--- src/rtl/uart_tx_fifo_if.sv ---
// Host-side signal bundle for uart_tx_fifo: write port, frame config and line/status outputs.
// Tx_BREAK is present only when UART_TX_BREAK_EN is defined.
interface uart_tx_fifo_if #(
    parameter int unsigned DATA_W = 8,
    parameter int unsigned DEPTH  = 4,
    parameter int unsigned DIV_W  = 16
);
    localparam int unsigned LVL_W = $clog2(DEPTH) + 1;

    logic              Tx_EN;
    logic              Tx_WR;
    logic [DATA_W-1:0] Tx_DATA;
    logic [DIV_W-1:0]  baud_div;
    logic [3:0]        nbits;
    logic [1:0]        parity_mode;
    logic              stop2;
`ifdef UART_TX_BREAK_EN
    logic              Tx_BREAK;
`endif
    logic              TxD;
    logic              Tx_BUSY;
    logic              Tx_DONE;
    logic              Tx_FULL;
    logic              Tx_EMPTY;
    logic [LVL_W-1:0]  Tx_LEVEL;
    logic              Tx_OVF;

    modport master (
`ifdef UART_TX_BREAK_EN
        output Tx_BREAK,
`endif
        output Tx_EN, Tx_WR, Tx_DATA, baud_div, nbits, parity_mode, stop2,
        input  TxD, Tx_BUSY, Tx_DONE, Tx_FULL, Tx_EMPTY, Tx_LEVEL, Tx_OVF
    );

    modport slave (
`ifdef UART_TX_BREAK_EN
        input  Tx_BREAK,
`endif
        input  Tx_EN, Tx_WR, Tx_DATA, baud_div, nbits, parity_mode, stop2,
        output TxD, Tx_BUSY, Tx_DONE, Tx_FULL, Tx_EMPTY, Tx_LEVEL, Tx_OVF
    );
endinterface

--- src/rtl/uart_tx_fifo.sv ---
// Buffered UART transmitter: write FIFO, internal prescaler/oversample bit timer, runtime frame format.
// Define UART_TX_BREAK_EN to add the Tx_BREAK input and the BREAK line state.
module uart_tx_fifo #(
    parameter int unsigned DATA_W     = 8,
    parameter int unsigned DEPTH      = 4,
    parameter int unsigned OVERSAMPLE = 16,
    parameter int unsigned DIV_W      = 16
) (
    input logic           clk,
    input logic           reset,
    uart_tx_fifo_if.slave bus
);
    localparam int unsigned PTR_W = $clog2(DEPTH);
    localparam int unsigned LVL_W = PTR_W + 1;
    localparam int unsigned OS_W  = (OVERSAMPLE > 1) ? $clog2(OVERSAMPLE) : 1;

    typedef enum logic [2:0] {
        S_OFF,
        S_IDLE,
        S_START,
        S_DATA,
        S_PARITY,
        S_STOP
`ifdef UART_TX_BREAK_EN
        , S_BREAK
`endif
    } state_t;

    state_t state_q, state_d;

    logic [DATA_W-1:0] mem [DEPTH];
    logic [PTR_W-1:0]  wr_ptr_q, rd_ptr_q;
    logic [LVL_W-1:0]  count_q, count_d;
    logic              full_q, empty_q, ovf_q;
    logic              push, pop;
    logic [DATA_W-1:0] head;

    logic [DATA_W-1:0] shift_q, shift_d;
    logic [3:0]        nbits_q, nbits_d, nbits_eff;
    logic [3:0]        bit_cnt_q, bit_cnt_d;
    logic              par_en_q, par_en_d, par_bit_q, par_bit_d, par_calc;
    logic              stop2_q, stop2_d, stop_cnt_q, stop_cnt_d;
    logic [DIV_W-1:0]  bd_q, bd_d, presc_q, presc_d;
    logic [OS_W-1:0]   os_q, os_d;
    logic              tick, bit_end;
    logic              txd_q, txd_d, busy_q, busy_d, done_q, done_d;
`ifdef UART_TX_BREAK_EN
    logic              brk_rel_q, brk_rel_d;
`endif

    // Write FIFO; a write while full is dropped even if a pop frees a slot on the same edge
    assign push    = bus.Tx_WR && !full_q;
    assign head    = mem[rd_ptr_q];
    assign count_d = count_q + LVL_W'(push) - LVL_W'(pop);

    always_ff @(posedge clk) begin
        if (push) mem[wr_ptr_q] <= bus.Tx_DATA;
    end

    always_ff @(posedge clk or negedge reset) begin
        if (!reset) begin
            wr_ptr_q <= '0;
            rd_ptr_q <= '0;
            count_q  <= '0;
            full_q   <= 1'b0;
            empty_q  <= 1'b1;
            ovf_q    <= 1'b0;
        end else begin
            if (push) wr_ptr_q <= wr_ptr_q + PTR_W'(1);
            if (pop)  rd_ptr_q <= rd_ptr_q + PTR_W'(1);
            count_q <= count_d;
            full_q  <= (count_d == LVL_W'(DEPTH));
            empty_q <= (count_d == '0);
            ovf_q   <= bus.Tx_WR && full_q;
        end
    end

    // Effective data width and parity of the head word, sampled when a frame is launched
    always_comb begin
        nbits_eff = (bus.nbits >= 4'd5 && bus.nbits <= 4'(DATA_W)) ? bus.nbits : 4'(DATA_W);
        par_calc  = 1'b0;
        for (int i = 0; i < int'(DATA_W); i++) begin
            if (4'(i) < nbits_eff) par_calc = par_calc ^ head[i];
        end
    end

    assign tick    = (presc_q == bd_q);
    assign bit_end = tick && (os_q == OS_W'(OVERSAMPLE - 1));

    always_comb begin
        state_d    = state_q;
        shift_d    = shift_q;
        nbits_d    = nbits_q;
        bit_cnt_d  = bit_cnt_q;
        par_en_d   = par_en_q;
        par_bit_d  = par_bit_q;
        stop2_d    = stop2_q;
        stop_cnt_d = stop_cnt_q;
        bd_d       = bd_q;
        presc_d    = tick ? '0 : presc_q + DIV_W'(1);
        os_d       = bit_end ? '0 : (tick ? os_q + OS_W'(1) : os_q);
        pop        = 1'b0;
        done_d     = 1'b0;
        txd_d      = 1'b1;
        busy_d     = 1'b1;
`ifdef UART_TX_BREAK_EN
        brk_rel_d  = brk_rel_q;
`endif
        case (state_q)
            S_OFF: begin
                presc_d = '0;
                os_d    = '0;
                if (bus.Tx_EN) state_d = S_IDLE;
            end
            S_IDLE: begin
                presc_d = '0;
                os_d    = '0;
                if (!bus.Tx_EN) begin
                    state_d = S_OFF;
`ifdef UART_TX_BREAK_EN
                end else if (bus.Tx_BREAK) begin
                    bd_d      = bus.baud_div;
                    brk_rel_d = 1'b0;
                    state_d   = S_BREAK;
`endif
                end else if (!empty_q) begin
                    pop        = 1'b1;
                    shift_d    = head;
                    nbits_d    = nbits_eff;
                    bit_cnt_d  = '0;
                    par_en_d   = (bus.parity_mode == 2'b01) || (bus.parity_mode == 2'b10);
                    par_bit_d  = (bus.parity_mode == 2'b10) ? ~par_calc : par_calc;
                    stop2_d    = bus.stop2;
                    stop_cnt_d = 1'b0;
                    bd_d       = bus.baud_div;
                    state_d    = S_START;
                end
            end
            S_START: begin
                if (bit_end) state_d = S_DATA;
            end
            S_DATA: begin
                if (bit_end) begin
                    shift_d   = shift_q >> 1;
                    bit_cnt_d = bit_cnt_q + 4'd1;
                    if (bit_cnt_q == nbits_q - 4'd1) state_d = par_en_q ? S_PARITY : S_STOP;
                end
            end
            S_PARITY: begin
                if (bit_end) state_d = S_STOP;
            end
            S_STOP: begin
                if (bit_end) begin
                    if (stop2_q && !stop_cnt_q) begin
                        stop_cnt_d = 1'b1;
                    end else begin
                        done_d  = 1'b1;
                        state_d = S_IDLE;
                    end
                end
            end
`ifdef UART_TX_BREAK_EN
            // Hold the line low with the timer parked; release arms one stop bit
            S_BREAK: begin
                if (!brk_rel_q) begin
                    presc_d = '0;
                    os_d    = '0;
                    if (!bus.Tx_BREAK) brk_rel_d = 1'b1;
                end else if (bit_end) begin
                    state_d = S_IDLE;
                end
            end
`endif
            default: state_d = S_OFF;
        endcase

        // Line and busy follow the state being entered so TxD changes on the transition edge
        case (state_d)
            S_START:  txd_d = 1'b0;
            S_DATA:   txd_d = shift_d[0];
            S_PARITY: txd_d = par_bit_d;
            S_STOP:   txd_d = 1'b1;
`ifdef UART_TX_BREAK_EN
            S_BREAK:  txd_d = brk_rel_d;
`endif
            default:  busy_d = 1'b0;
        endcase
    end

    always_ff @(posedge clk or negedge reset) begin
        if (!reset) begin
            state_q    <= S_OFF;
            shift_q    <= '0;
            nbits_q    <= 4'(DATA_W);
            bit_cnt_q  <= '0;
            par_en_q   <= 1'b0;
            par_bit_q  <= 1'b0;
            stop2_q    <= 1'b0;
            stop_cnt_q <= 1'b0;
            bd_q       <= '0;
            presc_q    <= '0;
            os_q       <= '0;
            txd_q      <= 1'b1;
            busy_q     <= 1'b0;
            done_q     <= 1'b0;
`ifdef UART_TX_BREAK_EN
            brk_rel_q  <= 1'b0;
`endif
        end else begin
            state_q    <= state_d;
            shift_q    <= shift_d;
            nbits_q    <= nbits_d;
            bit_cnt_q  <= bit_cnt_d;
            par_en_q   <= par_en_d;
            par_bit_q  <= par_bit_d;
            stop2_q    <= stop2_d;
            stop_cnt_q <= stop_cnt_d;
            bd_q       <= bd_d;
            presc_q    <= presc_d;
            os_q       <= os_d;
            txd_q      <= txd_d;
            busy_q     <= busy_d;
            done_q     <= done_d;
`ifdef UART_TX_BREAK_EN
            brk_rel_q  <= brk_rel_d;
`endif
        end
    end

    assign bus.TxD      = txd_q;
    assign bus.Tx_BUSY  = busy_q;
    assign bus.Tx_DONE  = done_q;
    assign bus.Tx_FULL  = full_q;
    assign bus.Tx_EMPTY = empty_q;
    assign bus.Tx_LEVEL = count_q;
    assign bus.Tx_OVF   = ovf_q;
endmodule

--- src/flat_wrapper.sv ---
// flat-port wrapper written by rule: the top's interface ports become plain ports
module uart_tx_fifo_flat 
#(
    parameter int unsigned DATA_W     = 8,
    parameter int unsigned DEPTH      = 4,
    parameter int unsigned OVERSAMPLE = 16,
    parameter int unsigned DIV_W      = 16
)
  (clk, reset, bus_Tx_EN, bus_Tx_WR, bus_Tx_DATA, bus_baud_div, bus_nbits, bus_parity_mode, bus_stop2, bus_TxD, bus_Tx_BUSY, bus_Tx_DONE, bus_Tx_FULL, bus_Tx_EMPTY, bus_Tx_LEVEL, bus_Tx_OVF);
  uart_tx_fifo_if #(.DATA_W(DATA_W), .DEPTH(DEPTH), .DIV_W(DIV_W)) bus_i ();
  input logic clk;
  input logic reset;
  input wire logic [$bits(bus_i.Tx_EN)-1:0] bus_Tx_EN;
  input wire logic [$bits(bus_i.Tx_WR)-1:0] bus_Tx_WR;
  input wire logic [$bits(bus_i.Tx_DATA)-1:0] bus_Tx_DATA;
  input wire logic [$bits(bus_i.baud_div)-1:0] bus_baud_div;
  input wire logic [$bits(bus_i.nbits)-1:0] bus_nbits;
  input wire logic [$bits(bus_i.parity_mode)-1:0] bus_parity_mode;
  input wire logic [$bits(bus_i.stop2)-1:0] bus_stop2;
  output wire logic [$bits(bus_i.TxD)-1:0] bus_TxD;
  output wire logic [$bits(bus_i.Tx_BUSY)-1:0] bus_Tx_BUSY;
  output wire logic [$bits(bus_i.Tx_DONE)-1:0] bus_Tx_DONE;
  output wire logic [$bits(bus_i.Tx_FULL)-1:0] bus_Tx_FULL;
  output wire logic [$bits(bus_i.Tx_EMPTY)-1:0] bus_Tx_EMPTY;
  output wire logic [$bits(bus_i.Tx_LEVEL)-1:0] bus_Tx_LEVEL;
  output wire logic [$bits(bus_i.Tx_OVF)-1:0] bus_Tx_OVF;
  assign bus_i.Tx_EN = bus_Tx_EN;
  assign bus_i.Tx_WR = bus_Tx_WR;
  assign bus_i.Tx_DATA = bus_Tx_DATA;
  assign bus_i.baud_div = bus_baud_div;
  assign bus_i.nbits = bus_nbits;
  assign bus_i.parity_mode = bus_parity_mode;
  assign bus_i.stop2 = bus_stop2;
  assign bus_TxD = bus_i.TxD;
  assign bus_Tx_BUSY = bus_i.Tx_BUSY;
  assign bus_Tx_DONE = bus_i.Tx_DONE;
  assign bus_Tx_FULL = bus_i.Tx_FULL;
  assign bus_Tx_EMPTY = bus_i.Tx_EMPTY;
  assign bus_Tx_LEVEL = bus_i.Tx_LEVEL;
  assign bus_Tx_OVF = bus_i.Tx_OVF;
  uart_tx_fifo #(.DATA_W(DATA_W), .DEPTH(DEPTH), .OVERSAMPLE(OVERSAMPLE), .DIV_W(DIV_W)) u_core (.clk(clk), .reset(reset), .bus(bus_i));
endmodule
--- config.mk ---
export PLATFORM = asap7
export DESIGN_NAME = uart_tx_fifo_flat
export DESIGN_NICKNAME = d
export VERILOG_FILES = /design/src/rtl/uart_tx_fifo_if.sv /design/src/rtl/uart_tx_fifo.sv /design/src/flat_wrapper.sv
export SDC_FILE = /design/constraint.sdc
export NUM_CORES = 1
export LEC_CHECK = 0
export BUFFER_PORTS_ARGS = -buffer_cell BUFx2_ASAP7_75t_R
export CORE_UTILIZATION = 60
export CORNER = WC
export CTS_CLUSTER_DIAMETER = 5
export DETAILED_ROUTE_END_ITERATION = 10
export GPL_TIMING_DRIVEN = 0
export HOLD_SLACK_MARGIN = 3.0
export PLACE_DENSITY = 0.81
export SLEW_MARGIN = 20
export SYNTH_ARGS = -nofsm -noshare
export SYNTH_HDL_FRONTEND = slang
export SYNTH_SLANG_ARGS = --single-unit
--- constraint.sdc ---
# times in ps, capacitances in fF
create_clock -name clk -period 680 [get_ports clk]
set_clock_uncertainty 15 [all_clocks]
set_input_delay 0 -clock clk [delete_from_list [all_inputs] [get_ports clk]]
set_output_delay 0 -clock clk [all_outputs]
set_load 1 [all_outputs]
Word level (Yosys, flattened, before mapping)

Memories as Yosys holds them, arrays and structs flattened.
Index checks and enable logic that the tools add are counted.

Bits in registers: 72
Bits in writable memories: 32
Input port bits: 35
Output and inout port bits: 9
Word-level logic and storage cells: 139
Memories: 1

Memories:

| name       | words | bits a word | rd ports | clocked after memory_dff | write ports | line               | source |
|---|---|---|---|---|---|---|---|
| u_core.mem | 4     | 8           | 1        | 0                        | 1           | uart_tx_fifo.sv:31 | `logic [DATA_W-1:0] mem [DEPTH];` |

Add/sub/neg operators: 8
Magnitude comparators: 10
Eq/ne operators: 20
Multiplexer cells: 52
Bitwise logic cells: 9
Reduce and logical (&&, ||, !) cells: 18

Operators with widths:

| kind                  | count |
|---|---|
| $mux 16               | 2 |
| $mux 4                | 7 |
| $mux 3                | 9 |
| $mux 1                | 26 |
| $mux 8                | 3 |
| $pmux 3 s6            | 1 |
| $add 16x1->16 const B | 1 |
| $eq 16x16->1          | 1 |
| $lt 3x4->1 const A    | 4 |
| $pmux 8 s2            | 1 |
| $eq 3x3->1 const B    | 5 |
| $eq 3x2->1 const B    | 4 |
| $add 4x1->4 const B   | 2 |
| $lt 1x4->1 const A    | 2 |
| $lt 2x4->1 const A    | 2 |
| $pmux 4 s2            | 1 |
| $xor 1x1->1           | 7 |
| $logic_not 3->1       | 2 |
| $ne 2x1->1 const B    | 3 |
| $logic_and 1x1->1     | 5 |
| $reduce_and 5->1      | 1 |
| $add 2x1->2 const B   | 2 |
| $eq 4x4->1            | 1 |
| $eq 4x4->1 const B    | 1 |
| other kinds (20)      | 24 |

Longest topological paths before layout

Gate-level depths: netlist of the first run.

Depth after elaboration: 25
Gate-level depth with buffers: 10
Gate-level depth less buffers: 8

Worst setup path before layout of the first run

No wires, ideal clock.

Kind: reg-to-reg
From: register u_core.presc_q[0]
To: register u_core.presc_q[15]
Arrival: 590.6 ps
Path slack: 41.1 ps
Stages on the path, launching flop included: 9
Path buffers: 0
Cells stage by stage: DFFASRHQNx1 > OR5x1 > OR4x1 > OR3x1 > OR3x1 > OR3x1 > OR2x2 > XOR2x2 > AND2x4

Cells in the longest elaborated chain, start to end: 3

RTL lines:

| item                                          | line                                    | source |
|---|---|---|
| start: declaration                            | uart_tx_fifo.sv:43                      | `logic [DIV_W-1:0] bd_q, bd_d, presc_q, presc_d;` |
| start signal: assignment                      | uart_tx_fifo.sv:219                     | `presc_q <= presc_d;` |
| $add 16x1->16 or $eq 16x16->1 (tied branches) | uart_tx_fifo.sv:100, uart_tx_fifo.sv:87 |  |
| $mux 16 (*)                                   | uart_tx_fifo.sv:100                     | `presc_d = tick ? '0 : presc_q + DIV_W'(1);` |
| $mux 16 (*)                                   | uart_tx_fifo.sv:109                     | `case (state_q)` |
| net u_core.presc_d[15]                        | uart_tx_fifo.sv:43                      |  |

Mark *: on every way through the listed nets, which the timed path passes. The rest lies on a longest branch.
A chain may end at the register's enable or synchronous reset.

Worst setup path in the final report of the first run

From: register u_core.presc_q[2]
To: register u_core.presc_q[15]

Same word-level chain as after synthesis.

==> results of run 1 <==
cell usage after synthesis, drive strengths merged, types with 10 or more instances:
cell type	count	area, um2
DFFASRHQN	72	27.3
AO21	69	6.04
NOR2	69	6.04
INV	53	2.32
DFFHQN	32	9.33
NAND2	30	2.62
AND3	27	2.36
XOR2	27	4.33
BUF	23	1.68
XNOR2	13	2.08
AND2	12	1.11
OA211	12	1.40
OA21	10	1.02
OR2	10	0.875
OR3	10	0.875
layout make-up:
class / count / share of cell area [%]
inverters: 53 / 2.43
plain buffers: 23 / 1.76
clock inverters: 5 / 1.02
tie cells: 72 / 3.30
flip-flops and latches: 104 / 38.3
well taps: 80 / 2.44
clock buffers: 11 / 1.30
repair buffers: 180 / 14.3
multi-input cells: 327 / 35.1
cells by family after synthesis:
kind of cell / Yosys count
and+or+nand+nor: 176
AOI/OAI and AO/OA: 110
DFF: 104
buffers and inverters: 76
xor gates and xnor gates: 40
adders and majority gates: 1
other: 1
per-stage QoR:
stage          setup WS [ps]  cell area, um2  std cells  power, mW  utilization [%]
2_1_floorplan           41.1            77.3        579      0.537                -
3_3_place_gp            14.8            82.8        702      0.570             69.2
3_5_place_dp            9.44            83.4        704      0.576             69.8
4_1_cts                 4.22            95.4        853      0.683             79.8
5_1_grt                0.180            95.5        855      0.711             79.9
6_report                8.45            95.5        855      0.689             79.9
worst register-to-register path: cells and delay by family (launching register included):
kind | cells | stage delay [ps]
flops | 1 | 123
simple gates | 7 | 455
xor+xnor | 1 | 51
registers in the layout (all words and copies together), names as in the netlist, 2 cells and up:
signal               flops
u_core.bus.Tx_LEVEL      3
u_core.bd_q             16
u_core.presc_q          16
u_core.os_q              4
u_core.shift_q           8
u_core.state_q           3
u_core.mem              32
u_core.nbits_q           4
u_core.wr_ptr_q          2
u_core.bit_cnt_q         4
u_core.rd_ptr_q          2
routing by layer:
layer | share of wire [%] | GRT usage [%]
M5 | 2.5 | 2.49
M4 | 9.9 | 3.21
M6 | 0 | 0
M3 | 53 | 22.9
M7 | 0 | 0
M2 | 34 | 22.1
worst min-delay path by stage:
stage / from / to / slack, ps / depth (start not counted)
global route: bus_baud_div[14] / u_core.bd_q[14]$_DFFE_PN0P_ / 4 / 6
CTS: bus_nbits[3] / u_core.nbits_q[3]$_DFFE_PN1P_ / 6 / 6
detailed placement: reset / u_core.bd_q[8]$_DFFE_PN0P_ / 5 / 1
global placement: bus_baud_div[8] / u_core.bd_q[8]$_DFFE_PN0P_ / 21 / 2
floorplan: reset / u_core.bus.TxD$_DFF_PN1_ / -58 / 0
finish: bus_nbits[1] / u_core.nbits_q[1]$_DFFE_PN0P_ / 11 / 6
report_power, final:
| part | total, mW | switching (mW) | internal (mW) | leakage, nW |
|---|---|---|---|---|
| Sequential | 0.263 | 0.0459 | 0.216 | 254 |
| Clock | 0.0806 | 0.0505 | 0.0301 | 30.5 |
| Combinational | 0.345 | 0.137 | 0.208 | 658 |
| Total | 0.689 | 0.233 | 0.454 | 943 |
repair_timing:
action,in CTS,in global routing
endpoints found under the setup margin,1,1
setup buffers,1,2
hold endpoints to repair,137,0
hold buffers,132,0
==> results.py, run 1 <==
metrics = {
    "outcome": {
        "outcome": "finished clean",
    },
    "worst_setup_path": {
        "crit_end": "u_core.presc_q[15]$_DFF_PN0_",
        "crit_path_start": "u_core.presc_q[2]$_DFF_PN0_",
        "crit_arrival_ps": 729,
        "timing.rr.end": "u_core.presc_q[15]$_DFF_PN0_",
        "cp-start-kind": "flop",
        "crit_type": "flop to flop",
        "crit_slowest_cell": "DFFASRHQNx1",
        "r2r_start": "u_core.presc_q[2]$_DFF_PN0_",
        "cp.buffers_inverters": 0,
        "reg2reg_depth": 8,
        "cp_max_fo": 5,
        "end_kind": "flop",
        "cpPeakStageDelay_ps": 123,
        "crit_top_cell": "OR3x1",
        "path_depth": 8,
        "critical_path_required_ps": 737,
        "r2r_slack_ps": 8,
        "path_cells": "OR5x1 > OR4x1 > OR3x1 > OR3x1 > OR3x1 > OR2x2 > XOR2x2 > AND2x4",
        "crit_family": "simple AND/OR/NAND/NOR gates",
    },
    "synth": {
        "synthSimpleGateAreaFrac_pct": 21.4,
        "synth-compound-area-share_pct": 14.8,
        "synth_warnings": 1,
        "synthCells": 508,
        "synth-seq-area-share_pct": 49.4,
        "ys_types": 30,
        "synth_ff_type": "DFFASRHQNx1",
        "synthAdderAreaFrac_pct": 0.275,
        "synth_comb_area_leader": "simple AND/OR/NAND/NOR gates",
        "ys_ff_latch": 104,
        "syn_area_um2": 74.2,
        "async_flop_share_pct": 69.2,
        "synth_xor_area_share_pct": 8.65,
        "syn_area_per_cell_um2": 0.146,
    },
    "sta": {
        "whs_ps": 10.7,
        "finalHoldViolCount": 0,
        "slew_viol_final": 0,
        "setup_viol": 0,
        "fin_setup_tns_ps": 0,
        "fin_crit_sh_pct": 98.8,
        "period_needed_ps": 672,
        "slew_headroom_pct": 52.6,
        "fmax_mhz": 1490,
        "worst_slew_pin_slew_ps": 152,
        "rsz0062_at_grt": "no",
    },
    "final_layout": {
        "multiInputGateArea_um2": 33.5,
        "layout_common_cells": "199 x BUFx2, 72 x DFFASRHQNx1, 72 x TIEHIx1",
        "syn_to_final_growth_pct": 28.7,
        "nNetsFinal": 806,
        "seq_area_um2": 36.6,
        "layout_commonest_cell": "BUFx2",
        "drive_gt1_share_pct": 39.1,
        "diodes": 0,
        "fill_cells": 510,
    },
    "place": {
        "gp_congestion": 0.546,
        "dp_hpwl_um": 910,
        "io_buffer_count": 43,
    },
    "floorplan": {
        "core.rowCount": 40,
        "start_util_pct": 62.1,
        "die_h_um": 13.1,
        "core_area_um2": 120,
        "die_w_um": 13.1,
        "ioPinCount": 44,
        "die_area_um2": 172,
    },
    "power_and_ir_drop": {
        "powerDensity_mw_per_mm2": 7210,
        "p_leak_nw": 943,
        "ir_drop_mv": 5.68,
    },
    "job": {
        "maxCapViolCount": 0,
    },
    "clock_network": {
        "cts.repair.resized": 0,
        "cts_buffers": 9,
        "clock_path_buffers": 2,
        "cts.clk_slew.worst_paths_ps": 48,
        "root_buffer": "BUFx4",
        "worstSkewPairLatency_ps": 101,
        "cts_sinks": 104,
        "htree_num_levels": 3,
        "cts_tree": "built",
    },
    "global_route": {
        "gr-usage-all-layers_pct": 10.4,
        "grt_pass1_vias": 5191,
        "grt_overflow_total": 0,
        "grt_max_degree": 30,
        "grt_first_pass_wirelength_um": 2380,
    },
    "drt": {
        "drt-total-wl_um": 1450,
        "viasPerCell": 6.42,
        "final_antenna_net_count": 0,
        "drt_iter0_markers": 73,
        "wl_m4_um": 144,
        "wl_m3_um": 775,
        "routedWlPerCell_um": 1.70,
        "detail_route.drc_violations": 0,
        "drt-pass1-iter-count": 3,
        "vias": 5487,
        "wirelength_m2_um": 497,
    },
    "min_path": {
        "hp-class": "input pin to flop",
    },
}
No activity file was read; power rests on OpenSTA's default activity.
==> run 2, diff against run 1 <==
Settings changed: PLACE_DENSITY 0.81 to 0.8.
==> results.py, run 2 (synthesis gave the netlist of run 1 again) <==
metrics = {
    "sta": {
        "fmax_mhz": 1490,
        "slew_headroom_pct": 60.1,
        "rsz0062_at_grt": "no",
        "period_needed_ps": 669,
        "finalHoldViolCount": 0,
        "slew_viol_final": 0,
        "fin_setup_tns_ps": 0,
        "worst_slew_pin_slew_ps": 128,
        "setup_viol": 0,
        "fin_crit_sh_pct": 98.4,
    },
    "final_layout": {
        "fin_cells": 855,
        "layout_common_cells": "202 x BUFx2, 72 x DFFASRHQNx1, 72 x TIEHIx1",
        "nNetsFinal": 806,
        "drive_gt1_share_pct": 39.0,
        "layout_commonest_cell": "BUFx2",
        "syn_to_final_growth_pct": 28.5,
        "regMostFlops": "u_core.mem",
        "diodes": 0,
        "largest_register_ffs": 32,
        "top_regs": "u_core.mem: 32 flops, u_core.bd_q: 16 flops, u_core.presc_q: 16 flops",
        "fin_util_pct": 79.7,
    },
    "global_route": {
        "grt_overflow_total": 0,
        "grt_max_degree": 30,
        "grt_pass1_vias": 5297,
        "grt_first_pass_wirelength_um": 2410,
        "gr-usage-all-layers_pct": 10.5,
    },
    "clock_network": {
        "root_buffer": "BUFx4",
        "cts.repair.resized": 0,
        "worstSkewPairLatency_ps": 99,
        "clock_path_buffers": 2,
        "cts_sinks": 104,
        "cts_buffers": 9,
        "htree_num_levels": 3,
        "cts_tree": "built",
        "cts.clk_slew.worst_paths_ps": 41,
    },
    "worst_setup_path": {
        "crit_family": "simple AND/OR/NAND/NOR gates",
        "crit_top_cell": "OR3x1",
        "crit_type": "flop to flop",
        "end_kind": "flop",
        "critical_path_required_ps": 737,
        "cp_max_fo": 5,
        "path_cells": "OR5x1 > OR4x1 > OR3x1 > OR3x1 > OR3x1 > OR2x2 > XOR2x2 > AND2x4",
        "r2r_slack_ps": 11,
        "cp-start-kind": "flop",
        "cp.buffers_inverters": 0,
        "cpPeakStageDelay_ps": 123,
        "crit_arrival_ps": 726,
        "crit_slowest_cell": "DFFASRHQNx1",
    },
    "power_and_ir_drop": {
        "ir_drop_mv": 4.20,
        "powerDensity_mw_per_mm2": 7240,
        "p_leak_nw": 945,
        "p_total_mw": 0.690,
    },
    "floorplan": {
        "ioPinCount": 44,
        "core.rowCount": 40,
        "core_area_um2": 120,
        "die_area_um2": 172,
        "start_util_pct": 62.1,
        "die_w_um": 13.1,
        "die_h_um": 13.1,
    },
    "drt": {
        "viasPerCell": 6.38,
        "drt-total-wl_um": 1450,
        "detail_route.drc_violations": 0,
        "drt-pass1-iter-count": 4,
        "routedWlPerCell_um": 1.70,
        "final_antenna_net_count": 0,
        "drt_iter0_markers": 101,
        "vias": 5459,
    },
    "place": {
        "dp_hpwl_um": 934,
        "dp.cells": 704,
        "gp_congestion": 0.552,
        "io_buffer_count": 43,
    },
    "outcome": {
        "outcome": "finished clean",
    },
    "min_path": {
        "hp-class": "input pin to flop",
    },
    "job": {
        "maxCapViolCount": 0,
    },
}
run 2: cell count changes in the layout (fill, tap and decap cells not counted), sizes merged:
cell	delta
BUF	+1
CKINVDC	-1
run 2: area by class of cell:
class                           count  area [um2]
Sequential cell                   104        36.6
Multi-Input combinational cell    327        33.5
Fill cell                         523        24.2
Timing Repair Buffer              180        13.6
Tie cell                           72        3.15
Tap cell                           80        2.33
Inverter                           53        2.32
Buffer                             23        1.68
Clock buffer                       12        1.50
Clock inverter                      4       0.539
run 2: path summary, 6_finish.rpt:
kind	from	to	cells past startpoint
worst max-delay path	u_core.presc_q[2]$_DFF_PN0_	u_core.presc_q[15]$_DFF_PN0_	8
worst min-delay path	bus_parity_mode[1]	u_core.par_en_q$_DFFE_PN0P_	5
worst max register to register	u_core.presc_q[2]$_DFF_PN0_	u_core.presc_q[15]$_DFF_PN0_	8
worst min register to register	u_core.stop_cnt_q$_DFFE_PN0P_	u_core.stop_cnt_q$_DFFE_PN0P_	1
max in group asynchronous	reset	u_core.bus.Tx_EMPTY$_DFF_PN1_	7
min in group asynchronous	reset	u_core.presc_q[6]$_DFF_PN0_	6
run 2: power by group:
group | switching [mW] | internal (mW) | total (mW)
logic | 0.137 | 0.208 | 0.345
registers | 0.0465 | 0.216 | 0.263
clock network | 0.0465 | 0.0349 | 0.0814
run 2: through the flow:
| stage | cell area, um2 | setup WS [ps] | hold WS (ps) |
|---|---|---|---|
| floorplan | 77.3 | 41.1 | -57.8 |
| global placement | 82.8 | 15.3 | 21.1 |
| detailed placement | 83.4 | 8.97 | 1.67 |
| CTS | 95.0 | 2.22 | 4.53 |
| global route | 95.3 | 1.92 | 3.66 |
| finish | 95.3 | 11.0 | 6.84 |
run 2: metal layers:
| metal | GRT usage [%] | wire [um] | up-vias |
|---|---|---|---|
| M1 | - | - | 2115 |
| M2 | 22.6 | 512 | 2963 |
| M3 | 22.9 | 771 | 348 |
| M4 | 3.23 | 133 | 33 |
| M5 | 2.42 | 36 | 0 |
| M6 | 0 | 0 | 0 |
| M7 | 0 | 0 | - |
run 2: worst register-to-register path, delay by kind of cell, from the launching register on:
family	cells	stage delay [ps]
flip-flops	1	123
XOR/XNOR	1	51
AND/OR/NAND/NOR	7	456
run 2: timing repair:
action | in CTS | in global routing
setup buffers | 0 | 4
hold buffers | 131 | 0
endpoints found under the hold margin | 136 | 0
setup endpoints to repair | 0 | 1
==> run 3, diff against run 2 <==
==> constraint.sdc (replaced) <==
# times in ps, capacitances in fF
create_clock -name clk -period 680 [get_ports clk]
set_clock_uncertainty 15 [all_clocks]
set_input_delay 34 -clock clk [delete_from_list [all_inputs] [get_ports clk]]
set_output_delay 34 -clock clk [all_outputs]
set_load 1 [all_outputs]
==> results.py, run 3 (synthesis gave the netlist of run 1 again) <==
metrics = {
    "place": {
        "dp.cells": 704,
        "dp_hpwl_um": 934,
        "dpl_cell_area_um2": 83.4,
        "gp_congestion": 0.552,
        "io_buffer_count": 43,
        "pre_cts_slack_ps": 8.97,
    },
    "drt": {
        "vias": 5266,
        "detail_route.drc_violations": 0,
        "wirelength_m2_um": 505,
        "drt_iter0_markers": 80,
        "drt-pass1-iter-count": 4,
        "wl_m3_um": 729,
        "drt-total-wl_um": 1400,
        "wl_m4_um": 126,
        "viasPerCell": 6.47,
        "final_antenna_net_count": 0,
        "routedWlPerCell_um": 1.71,
    },
    "job": {
        "maxCapViolCount": 0,
    },
    "final_layout": {
        "syn_to_final_growth_pct": 24.4,
        "top_regs": "u_core.mem: 32 flops, u_core.bd_q: 16 flops, u_core.presc_q: 16 flops",
        "regMostFlops": "u_core.mem",
        "largest_register_ffs": 32,
        "nNetsFinal": 765,
        "fin_cells": 814,
        "layout_common_cells": "161 x BUFx2, 72 x DFFASRHQNx1, 72 x TIEHIx1",
        "layout_commonest_cell": "BUFx2",
        "drive_gt1_share_pct": 35.6,
        "fill_cells": 549,
        "diodes": 0,
        "design_area_um2": 92.3,
        "fin_util_pct": 77.2,
    },
    "clock_network": {
        "cts_buffers": 9,
        "root_buffer": "BUFx4",
        "cts.repair.resized": 0,
        "htree_num_levels": 3,
        "worstSkewPairLatency_ps": 100,
        "cts_sinks": 104,
        "cts_tree": "built",
        "cts.clk_slew.worst_paths_ps": 46,
        "clock_path_buffers": 2,
    },
    "floorplan": {
        "ioPinCount": 44,
        "core_area_um2": 120,
        "die_area_um2": 172,
        "die_w_um": 13.1,
        "start_util_pct": 62.1,
        "core.rowCount": 40,
        "die_h_um": 13.1,
    },
    "power_and_ir_drop": {
        "p_total_mw": 0.682,
        "powerDensity_mw_per_mm2": 7380,
        "p_leak_nw": 900,
        "ir_drop_mv": 4.15,
    },
    "sta": {
        "rsz0062_at_grt": "no",
        "setup_viol": 0,
        "final.setup.worst_slack_ps": 17.7,
        "fin_setup_tns_ps": 0,
        "worst_slew_pin_slew_ps": 126,
        "fmax_mhz": 1510,
        "slew_headroom_pct": 60.6,
        "fin_crit_sh_pct": 97.4,
        "slew_viol_final": 0,
        "period_needed_ps": 662,
        "finalHoldViolCount": 0,
        "whs_ps": 5.50,
    },
    "min_path": {
        "hp-class": "input pin to async pin",
    },
    "worst_setup_path": {
        "crit_arrival_ps": 720,
        "end_kind": "flop",
        "crit_type": "flop to flop",
        "path_cells": "OR5x1 > OR4x1 > OR3x1 > OR3x1 > OR3x1 > OR2x2 > XOR2x2 > AND2x4",
        "cp_max_fo": 5,
        "cpPeakStageDelay_ps": 122,
        "crit_path_start": "u_core.presc_q[3]$_DFF_PN0_",
        "cp-start-kind": "flop",
        "crit_family": "simple AND/OR/NAND/NOR gates",
        "r2r_start": "u_core.presc_q[3]$_DFF_PN0_",
        "crit_top_cell": "OR3x1",
        "cp.buffers_inverters": 0,
        "critical_path_required_ps": 738,
        "crit_slowest_cell": "DFFASRHQNx1",
        "r2r_slack_ps": 18,
    },
    "global_route": {
        "grt_pass1_vias": 4980,
        "grt_max_degree": 30,
        "grt_overflow_total": 0,
        "grt_first_pass_wirelength_um": 2270,
        "gr-usage-all-layers_pct": 9.94,
    },
    "outcome": {
        "outcome": "finished clean",
    },
}
## run 3: changes by cell type in the layout (fill, tap and decap cells not counted), sizes merged
cell,delta
BUF,-41
## run 3: layer usage
metal  track usage [%]  up-vias  share of wire, %
M1                   -     2033                 -
M2                21.9     2902                36
M3                21.1      294                52
M4                3.10       37               9.0
M5                2.40        0               2.4
M6                   0        0                 0
M7                   0        -                 0
## run 3: power breakdown
group | internal (mW) | total, mW | switching, mW | leakage [nW]
Clock | 0.0349 | 0.0817 | 0.0468 | 31.7
Sequential | 0.216 | 0.263 | 0.0459 | 254
Combinational | 0.202 | 0.337 | 0.134 | 614
## run 3: final cells by class
| type | count | area, um2 | share of cell area [%] |
|---|---|---|---|
| repair buffers | 139 | 10.7 | 11.5 |
| clock buffers | 12 | 1.50 | 1.63 |
| plain buffers | 23 | 1.68 | 1.82 |
| tie cells | 72 | 3.15 | 3.41 |
| multi-input cells | 327 | 33.5 | 36.3 |
| well taps | 80 | 2.33 | 2.53 |
| clock inverters | 4 | 0.539 | 0.584 |
| inverters | 53 | 2.32 | 2.51 |
| flip-flops and latches | 104 | 36.6 | 39.7 |
## run 3: path summary, 6_finish.rpt
check                      cells after the start                             to
max reg2reg                                    8   u_core.presc_q[15]$_DFF_PN0_
max in group asynchronous                      5  u_core.bus.Tx_EMPTY$_DFF_PN1_
max                                            8   u_core.presc_q[15]$_DFF_PN0_
min in group clk                               4  u_core.nbits_q[2]$_DFFE_PN0P_
min reg2reg                                    1  u_core.stop_cnt_q$_DFFE_PN0P_
min                                            4    u_core.presc_q[6]$_DFF_PN0_
## run 3: what timing repair did
action,4_1_cts,5_1_grt
hold buffers,83,5
endpoints found under the hold margin,127,13
setup endpoints to repair,0,1
setup buffers,0,6
## run 3: tightest hold or removal path, delay by kind of cell
| family | cells | cell delay, ps |
|---|---|---|
| buffers and inverters | 4 | 140 |
